File: src/rtl/fifo_rd_ctrl.sv
// Read-side controller of a dual-clock FIFO: synchronizes the Gray write pointer,
// issues array reads and serves a first-word-fall-through stream via a 2-entry buffer.
module fifo_rd_ctrl #(
  parameter int W_DATA = 8,
  parameter int W_ADDR = 4,
  localparam int ADDR_GRAY = W_ADDR + 1
) (
  input  logic                 clk,
  input  logic                 rst_n,
  input  logic [ADDR_GRAY-1:0] wr_ptr_gray_i,
  output logic [ADDR_GRAY-1:0] rd_ptr_gray_o,
  output logic [W_ADDR-1:0]    rd_addr_o,
  output logic                 rd_en_o,
  input  logic [W_DATA-1:0]    rd_data_i,
  input  logic                 pop_i,
  output logic [W_DATA-1:0]    data_o,
  output logic                 valid_o,
  output logic                 empty_o,
  output logic [ADDR_GRAY-1:0] count_o,
  output logic                 pop_err_o
);

  typedef enum logic {NO_POP = 1'b0, POP = 1'b1} pop_e_t;

  function automatic logic [ADDR_GRAY-1:0] bin2gray(input logic [ADDR_GRAY-1:0] b);
    return b ^ (b >> 1);
  endfunction

  function automatic logic [ADDR_GRAY-1:0] gray2bin(input logic [ADDR_GRAY-1:0] g);
    logic [ADDR_GRAY-1:0] b;
    b[ADDR_GRAY-1] = g[ADDR_GRAY-1];
    for (int i = ADDR_GRAY - 2; i >= 0; i--) begin
      b[i] = b[i+1] ^ g[i];
    end
    return b;
  endfunction

  // Handshake: a word leaves on an edge where valid_o=1 and pop_i=POP;
  // pop_i=POP with valid_o=0 is refused and flagged on pop_err_o next cycle.

  logic [ADDR_GRAY-1:0] wr_sync1, wr_sync2;
  logic [ADDR_GRAY-1:0] wr_bin;
  logic [ADDR_GRAY-1:0] rd_bin, rd_bin_next;
  logic                 inflight;
  logic [W_DATA-1:0]    head, tail, head_next, tail_next;
  logic [1:0]           buf_cnt, buf_cnt_next;
  logic                 arr_nonempty;
  logic                 pop_req;
  logic                 pop_fire;
  logic [2:0]           occupancy;

  assign pop_req      = (pop_e_t'(pop_i) == POP);
  assign valid_o      = (buf_cnt != 2'd0);
  assign empty_o      = !valid_o;
  assign data_o       = head;
  assign pop_fire     = pop_req && valid_o;
  assign wr_bin       = gray2bin(wr_sync2);
  assign arr_nonempty = (bin2gray(rd_bin) != wr_sync2);
  assign rd_addr_o    = rd_bin[W_ADDR-1:0];

  // Words the buffer will hold after this edge if no new read is issued; pop_fire
  // implies buf_cnt>=1, so the subtraction never goes negative.
  assign occupancy = {1'b0, buf_cnt} + {2'b00, inflight} - {2'b00, pop_fire};
  assign rd_en_o   = arr_nonempty && (occupancy < 3'd2);

  assign rd_bin_next = rd_en_o ? rd_bin + 1'b1 : rd_bin;

  assign count_o = (wr_bin - rd_bin) + {{(ADDR_GRAY-1){1'b0}}, inflight}
                 + {{(ADDR_GRAY-2){1'b0}}, buf_cnt};

  always_comb begin
    head_next    = head;
    tail_next    = tail;
    buf_cnt_next = buf_cnt;
    unique case ({inflight, pop_fire})
      2'b10: begin
        if (buf_cnt == 2'd0) head_next = rd_data_i;
        else                 tail_next = rd_data_i;
        buf_cnt_next = buf_cnt + 2'd1;
      end
      2'b01: begin
        head_next    = tail;
        buf_cnt_next = buf_cnt - 2'd1;
      end
      2'b11: begin
        // Capture and pop together: the arriving word queues behind any survivor.
        if (buf_cnt == 2'd1) begin
          head_next = rd_data_i;
        end else begin
          head_next = tail;
          tail_next = rd_data_i;
        end
      end
      default: ;
    endcase
  end

  always_ff @(posedge clk) begin
    if (!rst_n) begin
      wr_sync1      <= '0;
      wr_sync2      <= '0;
      rd_bin        <= '0;
      rd_ptr_gray_o <= '0;
      inflight      <= 1'b0;
      head          <= '0;
      tail          <= '0;
      buf_cnt       <= 2'd0;
      pop_err_o     <= 1'b0;
    end else begin
      wr_sync1      <= wr_ptr_gray_i;
      wr_sync2      <= wr_sync1;
      rd_bin        <= rd_bin_next;
      rd_ptr_gray_o <= bin2gray(rd_bin_next);
      inflight      <= rd_en_o;
      head          <= head_next;
      tail          <= tail_next;
      buf_cnt       <= buf_cnt_next;
      pop_err_o     <= pop_req && !valid_o;
    end
  end

  a_buf_cnt_le2 : assert property (@(posedge clk) disable iff (!rst_n) buf_cnt <= 2'd2);

endmodule

File: config.mk
export PLATFORM = ihp-sg13g2
export DESIGN_NAME = fifo_rd_ctrl
export DESIGN_NICKNAME = d
export VERILOG_FILES = /design/src/rtl/fifo_rd_ctrl.sv
export SDC_FILE = /design/constraint.sdc
export NUM_CORES = 1
export LEC_CHECK = 0
export ABC_AREA = 1
export BUFFER_PORTS_ARGS = -buffer_cell sg13g2_buf_1
export CORE_ASPECT_RATIO = 1.25
export CORE_MARGIN = 24
export CORE_UTILIZATION = 30
export CTS_CLUSTER_DIAMETER = 30
export DETAILED_ROUTE_END_ITERATION = 8
export PLACE_DENSITY = 0.49
export SYNTH_ARGS = -nofsm -noshare
export SYNTH_HDL_FRONTEND = slang
export SYNTH_SLANG_ARGS = --single-unit
File: constraint.sdc
create_clock -name clk -period 1.4 [get_ports clk]
set_clock_uncertainty 0.15 [all_clocks]
set_input_delay 0.14 -clock clk [delete_from_list [all_inputs] [get_ports clk]]
set_output_delay 0.14 -clock clk [all_outputs]
set_load 0.01 [all_outputs]
== Word level (Yosys, flattened, before mapping) ==
Cells that the tools add are included.

* Memories kept: 0
* RAM bits: 0
* Bits in registers: 40
* Bits of input ports: 16
* Output and inout port bits: 26
* Bits in latches: 0
* Memory bits (read-only): 0
* Logic and storage cells: 51

* Multipliers: 0
* Reduce and logical (&&, ||, !) cells: 11
* Bitwise operators: 6
* Eq/ne operators: 8
* Magnitude comparators: 1
* Mux-type cells: 8
* Shifts and indexed selects: 0
* Div/mod/pow operators: 0
* Add/sub/neg operators: 8

{| class="wikitable"
|+ Operators with widths
! kind !! count
|-
| $mux W8 || 4
|-
| $pmux W8 S3 || 1
|-
| $pmux W8 S2 || 1
|-
| $xor A5 B4 Y5 || 2
|-
| $ne A2 B2 Y1 const B || 3
|-
| $reduce_bool A2 Y1 || 3
|-
| $add A5 B1 Y5 || 1
|-
| $add A5 B1 Y5 const B || 1
|-
| $add A5 B2 Y5 || 1
|-
| $mux W5 || 1
|-
| $ne A5 B5 Y1 || 1
|-
| $sub A5 B5 Y5 || 1
|-
| $eq A2 B1 Y1 const B || 2
|-
| $eq A2 B2 Y1 const B || 2
|-
| $pmux W2 S2 || 1
|-
| $xor A1 B1 Y1 || 4
|-
| $add A2 B1 Y3 || 1
|-
| $logic_and A1 B1 Y1 || 3
|-
| $lt A3 B2 Y1 const B || 1
|-
| $reduce_and A3 Y1 || 1
|-
| $reduce_bool A3 Y1 || 1
|-
| $sub A3 B1 Y3 || 1
|-
| $add A2 B1 Y2 const B || 1
|-
| $logic_not A2 Y1 || 1
|-
| 3 further kinds || 3
|}

== Depth between registers and ports, before layout ==
Gate-level depths: netlist of run 1.

* Depth after elaboration: 7
* Mapped depth: 18
* Depth with buffers taken out: 18

== Least setup slack after synthesis of run 1 ==
No wires, ideal clock.

* Path kind: register -> output
* Start point: register wr_sync2[4]
* End point: output port count_o[4]
* Buffers on the path: 0
* Required time: 1.110 ns
* Cell stages (with the launch flop): 16
* Path slack: -0.115 ns
* Data arrival time: 1.225 ns
* Cell sequence: dfrbpq_1 inv_4 nand2_2 nand2_2 nand2_2 nand3_1 nand2_2 xor2_1 nand2_2 nand2_2 a21oi_2 o21ai_1 nand2_2 nand2_1 nand2_1 nand2_1

* Longest elaborated chain between the ends: 7

{| class="wikitable"
|+ Ends and longest elaborated chain
! what !! RTL line !! text
|-
| from (decl) || 41 || <nowiki>logic [ADDR_GRAY-1:0] wr_sync1, wr_sync2;</nowiki>
|-
| from (signal assigned) || 111 || <nowiki>wr_sync2 <= wr_sync1;</nowiki>
|-
| $xor A1 B1 Y1 (4 in series) || 33 || <nowiki>b[i] = b[i+1] ^ g[i];</nowiki>
|-
| $sub A5 B5 Y5 (*) || 68 || <nowiki>assign count_o = (wr_bin - rd_bin) + {{(ADDR_GRAY-1){1'b0}}, inflight}</nowiki>
|-
| $add A5 B1 Y5 (*) || 68 ||
|-
| $add A5 B2 Y5 (*) || 69 || <nowiki>+ {{(ADDR_GRAY-2){1'b0}}, buf_cnt};</nowiki>
|-
| to (decl) || 19 || <nowiki>output logic [ADDR_GRAY-1:0] count_o,</nowiki>
|}

Mark *: on every way between the ends. The rest lies on a longest branch, timed or not.

== Final worst setup path of run 1 ==
* Start point: register wr_sync2[3]
* End point: output port count_o[3]

* Longest elaborated chain between the ends: 7

{| class="wikitable"
|+ Ends and longest elaborated chain
! what !! RTL line
|-
| $xor A1 B1 Y1 (*) || 33
|-
| $xor A1 B1 Y1 (3 in series) || 33
|-
| $sub A5 B5 Y5 (*) || 68
|-
| $add A5 B1 Y5 (*) || 68
|-
| $add A5 B2 Y5 (*) || 69
|}

Marked as above.

==> results of run 1 <==
-- timing repair --
action / CTS / global route
pin swaps: 10 / 5
endpoints found under the setup margin: 13 / 21
setup buffers: 6 / 3
hold endpoints to repair: 20 / 0
resized for setup: 18 / 8
hold buffers: 13 / 0
-- routing by layer --
layer   up-vias  track usage (%)  share of wire (%)
Metal5        -                0                  0
Metal4        0                0               0.99
Metal3       16             6.70                 42
Metal2      770             10.6                 57
Metal1     1115                -                  -
-- area by class of cell --
cell class / count / area [sq um] / area share (%)
Timing Repair Buffer: 125 / 1040 / 19.8
Inverter: 40 / 230 / 4.39
Multi-Input combinational cell: 160 / 1600 / 30.4
Sequential cell: 39 / 1920 / 36.5
Clock buffer: 15 / 174 / 3.32
Clock inverter: 1 / 5.44 / 0.104
Tie cell: 39 / 283 / 5.39
-- placed cells by master, fill, tap and decap left out --
cell             n
nand3_1          7
a22oi_1          1
dfrbpq_2         5
nand2_2         21
nand2_1         14
a21o_1           1
dfrbpq_1        34
a21oi_2          4
nand4_1          1
a21oi_1         28
and2_1           1
inv_4            2
tiehi           39
o21ai_1         24
nor2_2           8
buf_4            9
nor2_1          16
nand2b_1         4
xnor2_1         14
inv_2            1
buf_2            9
inv_1           38
buf_1          109
nor3_1           8
dlygate4sd3_1   13
xor2_1           8
-- worst register-to-register path, delay by kind of cell, from the launching register on --
family / cells / stage delay, ns
and+or+nand+nor: 6 / 0.48
buffers and inverters: 3 / 0.21
AOI/OAI and AO/OA: 3 / 0.21
DFF: 1 / 0.21
xor gates and xnor gates: 1 / 0.13
-- power groups by stage --
stage,Combinational (W),Sequential [W],Clock [W]
after CTS,0.00144,0.00193,0.000589
after detailed placement,0.00135,0.00194,0
final,0.00144,0.00193,0.000561
after global placement,0.00133,0.00194,0
after global routing,0.00165,0.00195,0.000635
after floorplan,0.000744,0.00197,0
-- registers in the layout (all words and copies together), names as in the netlist --
register / flops
rd_ptr_gray_o: 5
wr_sync2: 5
pop_err_o: 1
rd_bin: 4
data_o: 8
buf_cnt: 2
inflight: 1
wr_sync1: 5
tail: 8
-- stage by stage --
stage	instance area, sq um	hold WS, ns	std cells	setup TNS, ns
after floorplan	4030	0.0731	287	-0.120
after global placement	4720	0.0940	382	-0.769
after detailed placement	4720	0.0933	382	-1.03
after CTS	5210	0.00565	416	-2.19
after global routing	5250	0.0108	419	-4.04
final	5250	0.0172	419	-2.11
-- final timing paths --
kind               start                to  slack [ns]
max reg2reg    rd_bin[3]  rd_ptr_gray_o[4]       -0.10
min                rst_n           tail[5]        0.02
max          wr_sync2[3]        count_o[3]       -0.45
min reg2reg  wr_sync1[4]       wr_sync2[4]        0.10
-- kinds of logic (layout without fill, tap and decap cells) --
| group | Yosys count | count (layout) | share of synthesized area [%] |
|---|---|---|---|
| AND/OR/NAND/NOR | 80 | 80 | 18.1 |
| other | 1 | 39 | 0.194 |
| buffers and inverters | 49 | 181 | 7.85 |
| XOR/XNOR | 22 | 22 | 8.52 |
| flip-flops | 39 | 39 | 51.0 |
| AO/OA/AOI/OAI | 58 | 58 | 14.3 |
==> impl_metrics.tcl, run 1 <==
set metrics [dict create \
    synth_area_leaders "dfrbpq_1 (51%), a21oi_1 (7.5%), o21ai_1 (5.8%)" \
    avgRoutedWirePerCell_um 17.3 \
    hpwlAfterDp_um 5710 \
    preCtsSetupSlack_ns -0.235 \
    min_period_ns 1.85 \
    residual_antenna_violating_net_count_after_detailed_routing 0 \
    wl_metal3_um 3040 \
    crit_path_start_kind "flop" \
    clk_pin_slew_worst_paths_ns 0.05 \
    ys_ff_latch 39 \
    criticalPathCategory "flop to output pin" \
    clock_sinks 39 \
    synthDistinctLibCells 21 \
    firstDrtPassIters 4 \
    cts_max_path_buffers 2 \
    leakagePower_nw 440 \
    syn-instance-count 249 \
    largest_net_degree_at_the_start_of_global_routing 9 \
    drt_iter0_drc 71 \
    initial_core_util_pct 31.0 \
    finalSetupViolCount 11 \
    num_antenna_cells 0 \
    routed-via-count 1901 \
    post-synth-top-count-cell "dfrbpq_1" \
    setup_slack_ns -0.450 \
    critical_path.max_fanout 3 \
    clock_tree.htree_level_count 3 \
    timing.fmax_mhz 540 \
    critPathBufInv 3 \
    chipHeight_um 173 \
    timing_hold_violations_final 0 \
    metal4_length_um 72 \
    core_area_sq_um 12100 \
    drv_slew 0 \
    fanout_violations 0 \
    vias_per_cell 4.54 \
    status "finished with violations" \
    totalWireLength_um 7250 \
    max_slew_margin_pct 92.7 \
    netlist.top_cell.by_area "dfrbpq_1" \
    setup_repair_after_global_routing_missed_its_margin "true" \
    per_instance_average_area_after_synthesis_sq_um 15.0 \
    finalWeightedCongestion 0.490 \
    fillCellCount 804 \
    worst_hold_check_path_type "primary input to flop" \
    timing.critical_path.required_ns 1.11 \
    grt_usage_pct 4.24 \
    vdd.ir_drop.worst_mv 6.34 \
    grt_remaining_overflow 0 \
    utilization_pct 43.5 \
    pwr_density_cell_nw_per_um2 748 \
    die_width_um 148 \
    cts_tree "built" \
    root_buffer "buf_4" \
    power.share.switching_pct 29.1 \
    failed_checks "negative setup slack" \
    worst_hold_path.num_cells 3 \
    net_load_switching_power_w 0.00114 \
    portBuffers 41 \
    critical_path_depth 15 \
    grt_pass1_vias 2070 \
    rr_worst_depth 13 \
    synth-seq-area-share_pct 51.0 \
    period_utilization_pct 132 \
    row_count 32 \
    setup.worst_path.end_class "output pin" \
    timing.critical_path.max_delay_family "simple AND/OR/NAND/NOR gates" \
    max_cap_violations 0 \
    synthesis.yosys.warnings 1 \
    cpPeakStageDelay_ns 0.21 \
    floorplan.io_pins 42 \
    seq_power_share_pct 49.0 \
    wire_length_the_detailed_router_placed_on_metal2_um 4150 \
    ys_top_cells_by_count "dfrbpq_1 (39), inv_1 (38), a21oi_1 (31)" \
    tightest_slew_ns 0.184 \
    remaining_drc_errors 0 \
    yosys.area.top_type_share_pct 51.0 \
    totalPowerFinal_w 0.00393 \
    power_report.internal_total_w 0.00279 \
    cell_occurring_most_often_along_the_worst_timing_path "nand2_2" \
    drive_gt1_share_pct 14.1 \
    synth_to_layout_area_growth_pct 40.2 \
    global_route_wire_length_before_repair_um 12200 \
    grt_antenna_before_repair 0 \
    pwr-share-clk_pct 14.3 \
    fp.dieArea_sq_um 25600 \
    synth_top_flop_cell "dfrbpq_1" \
    worst_skew_pair.late_latency_ns 0.23 \
    power_frac_comb_pct 36.7 \
    total_standard_cell_area_after_synthesis_sq_um 3750 \
    crit_slowest_cell "dfrbpq_2" \
    path_cells "inv_4 > nand2_2 > nand2_2 > nand2_2 > nand3_1 > nand3_1 > nand2_1 > nand2_2 > nand2_2 > nor2_2 > a21oi_2 > o21ai_1 > buf_1 > xor2_1 > buf_2" \
    arrival_ns 1.56 \
    num-nets-final 430 \
    num_cts_buffers 9 \
    n_tap_cell 0 \
]
No activity file was read; power rests on OpenSTA's default activity.
==> run 2, diff against run 1 <==
--- a/config.mk
+++ b/config.mk
@@ -13,6 +13,7 @@
 export CTS_CLUSTER_DIAMETER = 30
 export DETAILED_ROUTE_END_ITERATION = 8
 export PLACE_DENSITY = 0.49
+export SLEW_MARGIN = 10
 export SYNTH_ARGS = -nofsm -noshare
 export SYNTH_HDL_FRONTEND = slang
 export SYNTH_SLANG_ARGS = --single-unit
==> constraint.sdc (replaced) <==
create_clock -name clk -period 1.4 [get_ports clk]
set_clock_uncertainty 0.15 [all_clocks]
set_input_delay 0.14 -clock clk [delete_from_list [all_inputs] [get_ports clk]]
set_output_delay 0.14 -clock clk [all_outputs]
set_load 0.02 [all_outputs]
==> run 2 against run 1 <==
  * Clock power fell by 0.9%
  * Via count fell by 0.11%
  * The flow finishes with violations (negative hold slack, negative setup slack)
  * Non-clock buffer count rose by 5
  * Largest cell class unchanged
  * Hold slack got worse by 0.018 ns
  * Die area did not move
  * Sequential cell count did not move
  * Highest routed layer unchanged
  * Critical endpoint is now count_o[4]
  * Combinational power rose by 13%
==> impl_metrics.tcl, run 2 (synthesis gave the netlist of run 1 again) <==
set metrics [dict create \
    crit_path_start_kind "flop" \
    worstSetupStartpoint "wr_sync2[3]" \
    worstHoldStart "rst_n" \
    holdWs_ns -0.000956 \
    firstDrtPassIters 4 \
    grt_remaining_overflow 0 \
    max_slew_margin_pct 92.4 \
    initial_core_util_pct 31.0 \
    global_route.usage.metal3_pct 6.11 \
    status "finished with violations" \
    setup_slack_ns -0.463 \
    global_route_wire_length_before_repair_um 11500 \
    finalSetupViolCount 9 \
    place.detailed.instances 376 \
    floorplan.io_pins 42 \
    setup.worst_path.end_class "output pin" \
    routed-via-count 1899 \
    power_frac_comb_pct 39.7 \
    fp.dieArea_sq_um 25600 \
    drive_gt1_share_pct 13.9 \
    totalWireLength_um 7110 \
    die_width_um 148 \
    clock_sinks 39 \
    leakagePower_nw 442 \
    num_cts_buffers 9 \
    synth_to_layout_area_growth_pct 41.9 \
    tns_ns -2.11 \
    power_report.internal_total_w 0.00284 \
    root_buffer "buf_4" \
    layout.cells.most_common_list "buf_1 (110), tiehi (39), inv_1 (37)" \
    remaining_drc_errors 0 \
    seq_power_share_pct 46.8 \
    avgRoutedWirePerCell_um 16.8 \
    grt_antenna_before_repair 0 \
    max_cap_violations 0 \
    r2r-start "rd_bin[3]" \
    hpwlAfterDp_um 5550 \
    fanout_violations 0 \
    groute.layer.metal2.usage_pct 10.4 \
    mostFrequentLayoutCell "buf_1" \
    wl_metal3_um 2950 \
    clk_pin_slew_worst_paths_ns 0.04 \
    drv_slew 0 \
    preCtsSetupSlack_ns -0.266 \
    grt_usage_pct 4.01 \
    num_antenna_cells 0 \
    net_load_switching_power_w 0.00127 \
    grt_most_used_layer "Metal2" \
    worst_skew_pair.late_latency_ns 0.23 \
    largest_net_degree_at_the_start_of_global_routing 9 \
    period_utilization_pct 133 \
    pwr_density_cell_nw_per_um2 773 \
    finalWeightedCongestion 0.489 \
    layoutNonFillerInstCount 424 \
    pwr-share-clk_pct 13.5 \
    failed_checks "negative hold slack, negative setup slack" \
    drt_iter0_drc 52 \
    power.share.switching_pct 30.8 \
    residual_antenna_violating_net_count_after_detailed_routing 0 \
    portBuffers 41 \
    row_count 32 \
    setup_repair_after_global_routing_missed_its_margin "true" \
    global_route.usage.metal4_pct 0 \
    vdd.ir_drop.worst_mv 5.66 \
    chipHeight_um 173 \
    cts_max_path_buffers 2 \
    vias_per_cell 4.48 \
    critical_path.max_fanout 3 \
    arrival_ns 1.57 \
    wire_length_the_detailed_router_placed_on_metal2_um 4080 \
    timing.critical_path.required_ns 1.11 \
    timing.fmax_mhz 537 \
    min_period_ns 1.86 \
    clock_tree.htree_level_count 3 \
    core_area_sq_um 12100 \
    n_tap_cell 0 \
    totalPowerFinal_w 0.00411 \
    grt_pass1_vias 1936 \
    worst_hold_check_path_type "primary input to flop" \
    criticalPathCategory "flop to output pin" \
    metal4_length_um 76 \
    timing_hold_violations_final 1 \
    cts_tree "built" \
    num-nets-final 435 \
    tightest_slew_ns 0.191 \
]
==> run 2: cell count changes in the layout (fill, tap and decap cells not counted), sizes merged <==
cell	previous run	this run
buf	127	132
==> run 2: metal layers <==
metal	share of wire [%]	up-vias
Metal1	-	1127
Metal2	57	760
Metal3	41	12
Metal4	1.1	0
Metal5	0	-
==> run 2: worst max-delay path, cell delays in order (launching register included) <==
cell and delay, ns:
dfrbpq_2 0.21, inv_4 0.03, nand2_2 0.05, nand2_2 0.06
nand2_2 0.05, nand3_1 0.12, nand3_1 0.09, nand2_1 0.09
nand2_2 0.04, nand2_2 0.06, nor2_2 0.07, a21oi_2 0.04
o21ai_1 0.16, nand2_2 0.08, nand2_1 0.04, nand2_1 0.06
nand2_2 0.04, buf_8 0.08
==> run 2: repair_timing <==
action / in CTS / in global routing
setup buffers: 17 / 3
resized for setup: 22 / 0
endpoints found under the hold margin: 20 / 0
hold buffers: 13 / 0
setup endpoints to repair: 13 / 15
pin swaps: 7 / 1
==> run 2: final timing paths <==
check	end	slack, ns	cells after the start
worst min-delay path	wr_sync1[1]	-0.001	3
worst min register to register	wr_sync2[0]	0.10	2
worst max register to register	rd_ptr_gray_o[4]	-0.03	12
worst max-delay path	count_o[4]	-0.46	17
==> run 2: area by class of cell <==
| class | count | area [sq um] |
|---|---|---|
| inverter | 40 | 232 |
| timing repair buffer | 130 | 1120 |
| clock buffer | 15 | 174 |
| multi-input combinational | 160 | 1580 |
| sequential | 39 | 1920 |
| tie | 39 | 283 |
| fill | 775 | 6760 |
| clock inverter | 1 | 5.44 |
==> run 2: power groups by stage <==
stage / Clock (W) / Combinational (W) / Sequential (W)
global route: 0.000632 / 0.00182 / 0.00194
finish: 0.000556 / 0.00163 / 0.00192
detailed placement: 0 / 0.00147 / 0.00194
global placement: 0 / 0.00146 / 0.00195
CTS: 0.000583 / 0.00166 / 0.00193
floorplan: 0 / 0.000823 / 0.00204
==> run 2: per-stage QoR <==
stage               utilization (%)  area [sq um]  hold slack [ns]
floorplan                         -          4040           0.0731
global placement               38.9          4690           0.0941
detailed placement             38.9          4690           0.0936
CTS                            43.8          5290         0.000278
global route                   44.0          5320          0.00719
finish                         44.0          5320        -0.000956
==> run 3, diff against run 2 <==
--- a/config.mk
+++ b/config.mk
@@ -9,10 +9,10 @@
 export BUFFER_PORTS_ARGS = -buffer_cell sg13g2_buf_1
 export CORE_ASPECT_RATIO = 1.25
 export CORE_MARGIN = 24
-export CORE_UTILIZATION = 30
+export CORE_UTILIZATION = 50
 export CTS_CLUSTER_DIAMETER = 30
 export DETAILED_ROUTE_END_ITERATION = 8
-export PLACE_DENSITY = 0.49
+export PLACE_DENSITY = 0.76
 export SLEW_MARGIN = 10
 export SYNTH_ARGS = -nofsm -noshare
 export SYNTH_HDL_FRONTEND = slang
==> run 3 against run 2 <==
  * The run ends with negative setup slack unresolved
  * Critical path type unchanged
  * Register-to-register slack got worse by 0.07 ns
  * Cell count is 2.4% lower
  * Critical path depth down 1
  * Routed wire length increased by 0.37%
  * First-iteration DRC count rose to 2.7 times the previous value
  * Die area decreased by 29%
  * Sequential cell count is the same
  * Non-clock buffer count fell by 10
  * Utilization up 32 points
==> impl_metrics.tcl, run 3 (synthesis gave the netlist of run 1 again) <==
set metrics [dict create \
    status "finished with violations" \
    failed_checks "negative setup slack" \
    fanout_violations 0 \
    routed-via-count 1952 \
    max_cap_violations 0 \
    chipHeight_um 145 \
    dpl_cell_area_sq_um 4690 \
    setup.worst_path.end_class "output pin" \
    clk_pin_slew_worst_paths_ns 0.04 \
    fp.dieArea_sq_um 18200 \
    cts_tree "built" \
    hpwlAfterDp_um 5350 \
    net_load_switching_power_w 0.00132 \
    mostFrequentLayoutCell "buf_1" \
    cell_occurring_most_often_along_the_worst_timing_path "nand2_2" \
    row_count 24 \
    preCtsSetupSlack_ns -0.265 \
    largest_net_degree_at_the_start_of_global_routing 9 \
    layout.cells.most_common_list "buf_1 (98), tiehi (39), inv_1 (36)" \
    min_period_ns 1.88 \
    pwr-share-clk_pct 12.6 \
    clock_tree.htree_level_count 3 \
    drt_iter0_drc 139 \
    cpPeakStageDelay_ns 0.22 \
    final_cell_area_sq_um 5330 \
    vias_per_cell 4.71 \
    metal4_length_um 336 \
    timing_hold_violations_final 0 \
    avgRoutedWirePerCell_um 17.2 \
    drv_slew 0 \
    firstDrtPassIters 4 \
    holdWs_ns 0.0176 \
    setup_slack_ns -0.482 \
    num-nets-final 425 \
    seq_power_share_pct 45.7 \
    power_frac_comb_pct 41.7 \
    clock_sinks 39 \
    die_width_um 125 \
    finalSetupViolCount 11 \
    max_slew_margin_pct 92.1 \
    core_area_sq_um 7010 \
    crit_path_start_kind "flop" \
    grt_pass1_vias 1922 \
    grt_remaining_overflow 0 \
    timing.fmax_mhz 531 \
    timing.critical_path.required_ns 1.11 \
    fillCellCount 336 \
    arrival_ns 1.59 \
    grt_antenna_before_repair 0 \
    n_tap_cell 0 \
    path_cells "inv_4 > nand2_2 > nand3_1 > nand2_2 > nand2_2 > nand2_2 > xor2_1 > nand2_2 > nand2_2 > a21oi_2 > o21ai_1 > nand2_2 > nand2_1 > nand2_2 > nand2_2 > buf_8" \
    leakagePower_nw 135 \
    worst_skew_pair.late_latency_ns 0.22 \
    totalWireLength_um 7140 \
    residual_antenna_violating_net_count_after_detailed_routing 0 \
    tightest_slew_ns 0.199 \
    drive_gt1_share_pct 17.1 \
    worst_hold_check_path_type "primary input to flop" \
    area.sequential_sq_um 1920 \
    grt_usage_pct 5.57 \
    floorplan.io_pins 42 \
    critical_path.max_fanout 3 \
    portBuffers 41 \
    cts_max_path_buffers 2 \
    root_buffer "buf_4" \
    global_route_wire_length_before_repair_um 11500 \
    num_cts_buffers 9 \
    layoutNonFillerInstCount 414 \
    place.detailed.instances 373 \
    setup_repair_after_global_routing_missed_its_margin "true" \
    power.share.switching_pct 31.1 \
    wl_metal3_um 2740 \
    finalWeightedCongestion 0.505 \
    remaining_drc_errors 0 \
    tns_ns -2.27 \
    vdd.ir_drop.worst_mv 6.79 \
    pwr_density_cell_nw_per_um2 796 \
    power_report.internal_total_w 0.00293 \
    synth_to_layout_area_growth_pct 42.3 \
    period_utilization_pct 134 \
    num_antenna_cells 0 \
    multi_input_area_sq_um 1610 \
    initial_core_util_pct 53.4 \
    wire_length_the_detailed_router_placed_on_metal2_um 4050 \
    crit_slowest_cell "dfrbpq_2" \
    criticalPathCategory "flop to output pin" \
]
## run 3: cell count changes in the layout (fill, tap and decap cells not counted), sizes merged
cell,before,now
buf,132,122
## run 3: worst paths after layout
| kind | slack [ns] | to | startpoint | depth (start not counted) |
|---|---|---|---|---|
| setup / recovery | -0.48 | count_o[4] | wr_sync2[3] | 16 |
| hold / removal | 0.02 | data_o[4] | rst_n | 3 |
| setup reg to reg | -0.10 | rd_ptr_gray_o[1] | rd_bin[3] | 12 |
| hold reg to reg | 0.11 | wr_sync2[1] | wr_sync1[1] | 2 |
## run 3: power by group through the flow
stage	Combinational (W)	Clock [W]	Sequential [W]
after floorplan	0.000823	0	0.00204
after global placement	0.00145	0	0.00195
after detailed placement	0.00148	0	0.00195
after CTS	0.00169	0.000556	0.00194
after global routing	0.00194	0.000605	0.00196
final	0.00177	0.000535	0.00194
## run 3: cell type report
cell class,instances,share of cell area (%)
timing repair buffer,120,20.4
clock buffer,15,3.27
inverter,40,4.59
clock inverter,1,0.102
multi-input combinational,160,30.3
sequential,39,36.1
tie,39,5.31
## run 3: through the flow
step	util [%]	total power (W)
2_1_floorplan	-	0.00286
3_3_place_gp	66.9	0.00339
3_5_place_dp	66.9	0.00343
4_1_cts	74.6	0.00418
5_1_grt	76.0	0.00450
6_report	76.0	0.00425
## run 3: worst max-delay path, delay by kind of cell, from the launching register on
kind,cells,cell delay [ns]
AOI/OAI and AO/OA,2,0.21
xor gates and xnor gates,1,0.14
buffers and inverters,2,0.11
DFF,1,0.22
and+or+nand+nor,11,0.70
## run 3: per-layer routing
metal / share of wire [%] / vias to the layer above / track usage (%)
Metal1: - / 1111 / -
Metal2: 57 / 782 / 15.1
Metal3: 38 / 57 / 7.89
Metal4: 4.7 / 2 / 0.0500
Metal5: 0.20 / - / 0
## run 3: repair_timing
action | 4_1_cts | 5_1_grt
gates resized for setup | 23 | 15
endpoints found under the setup margin | 13 | 22
cloned | 0 | 0
hold endpoints to repair | 20 | 0
setup buffers | 8 | 7
hold buffers | 13 | 0
pin swaps | 12 | 10
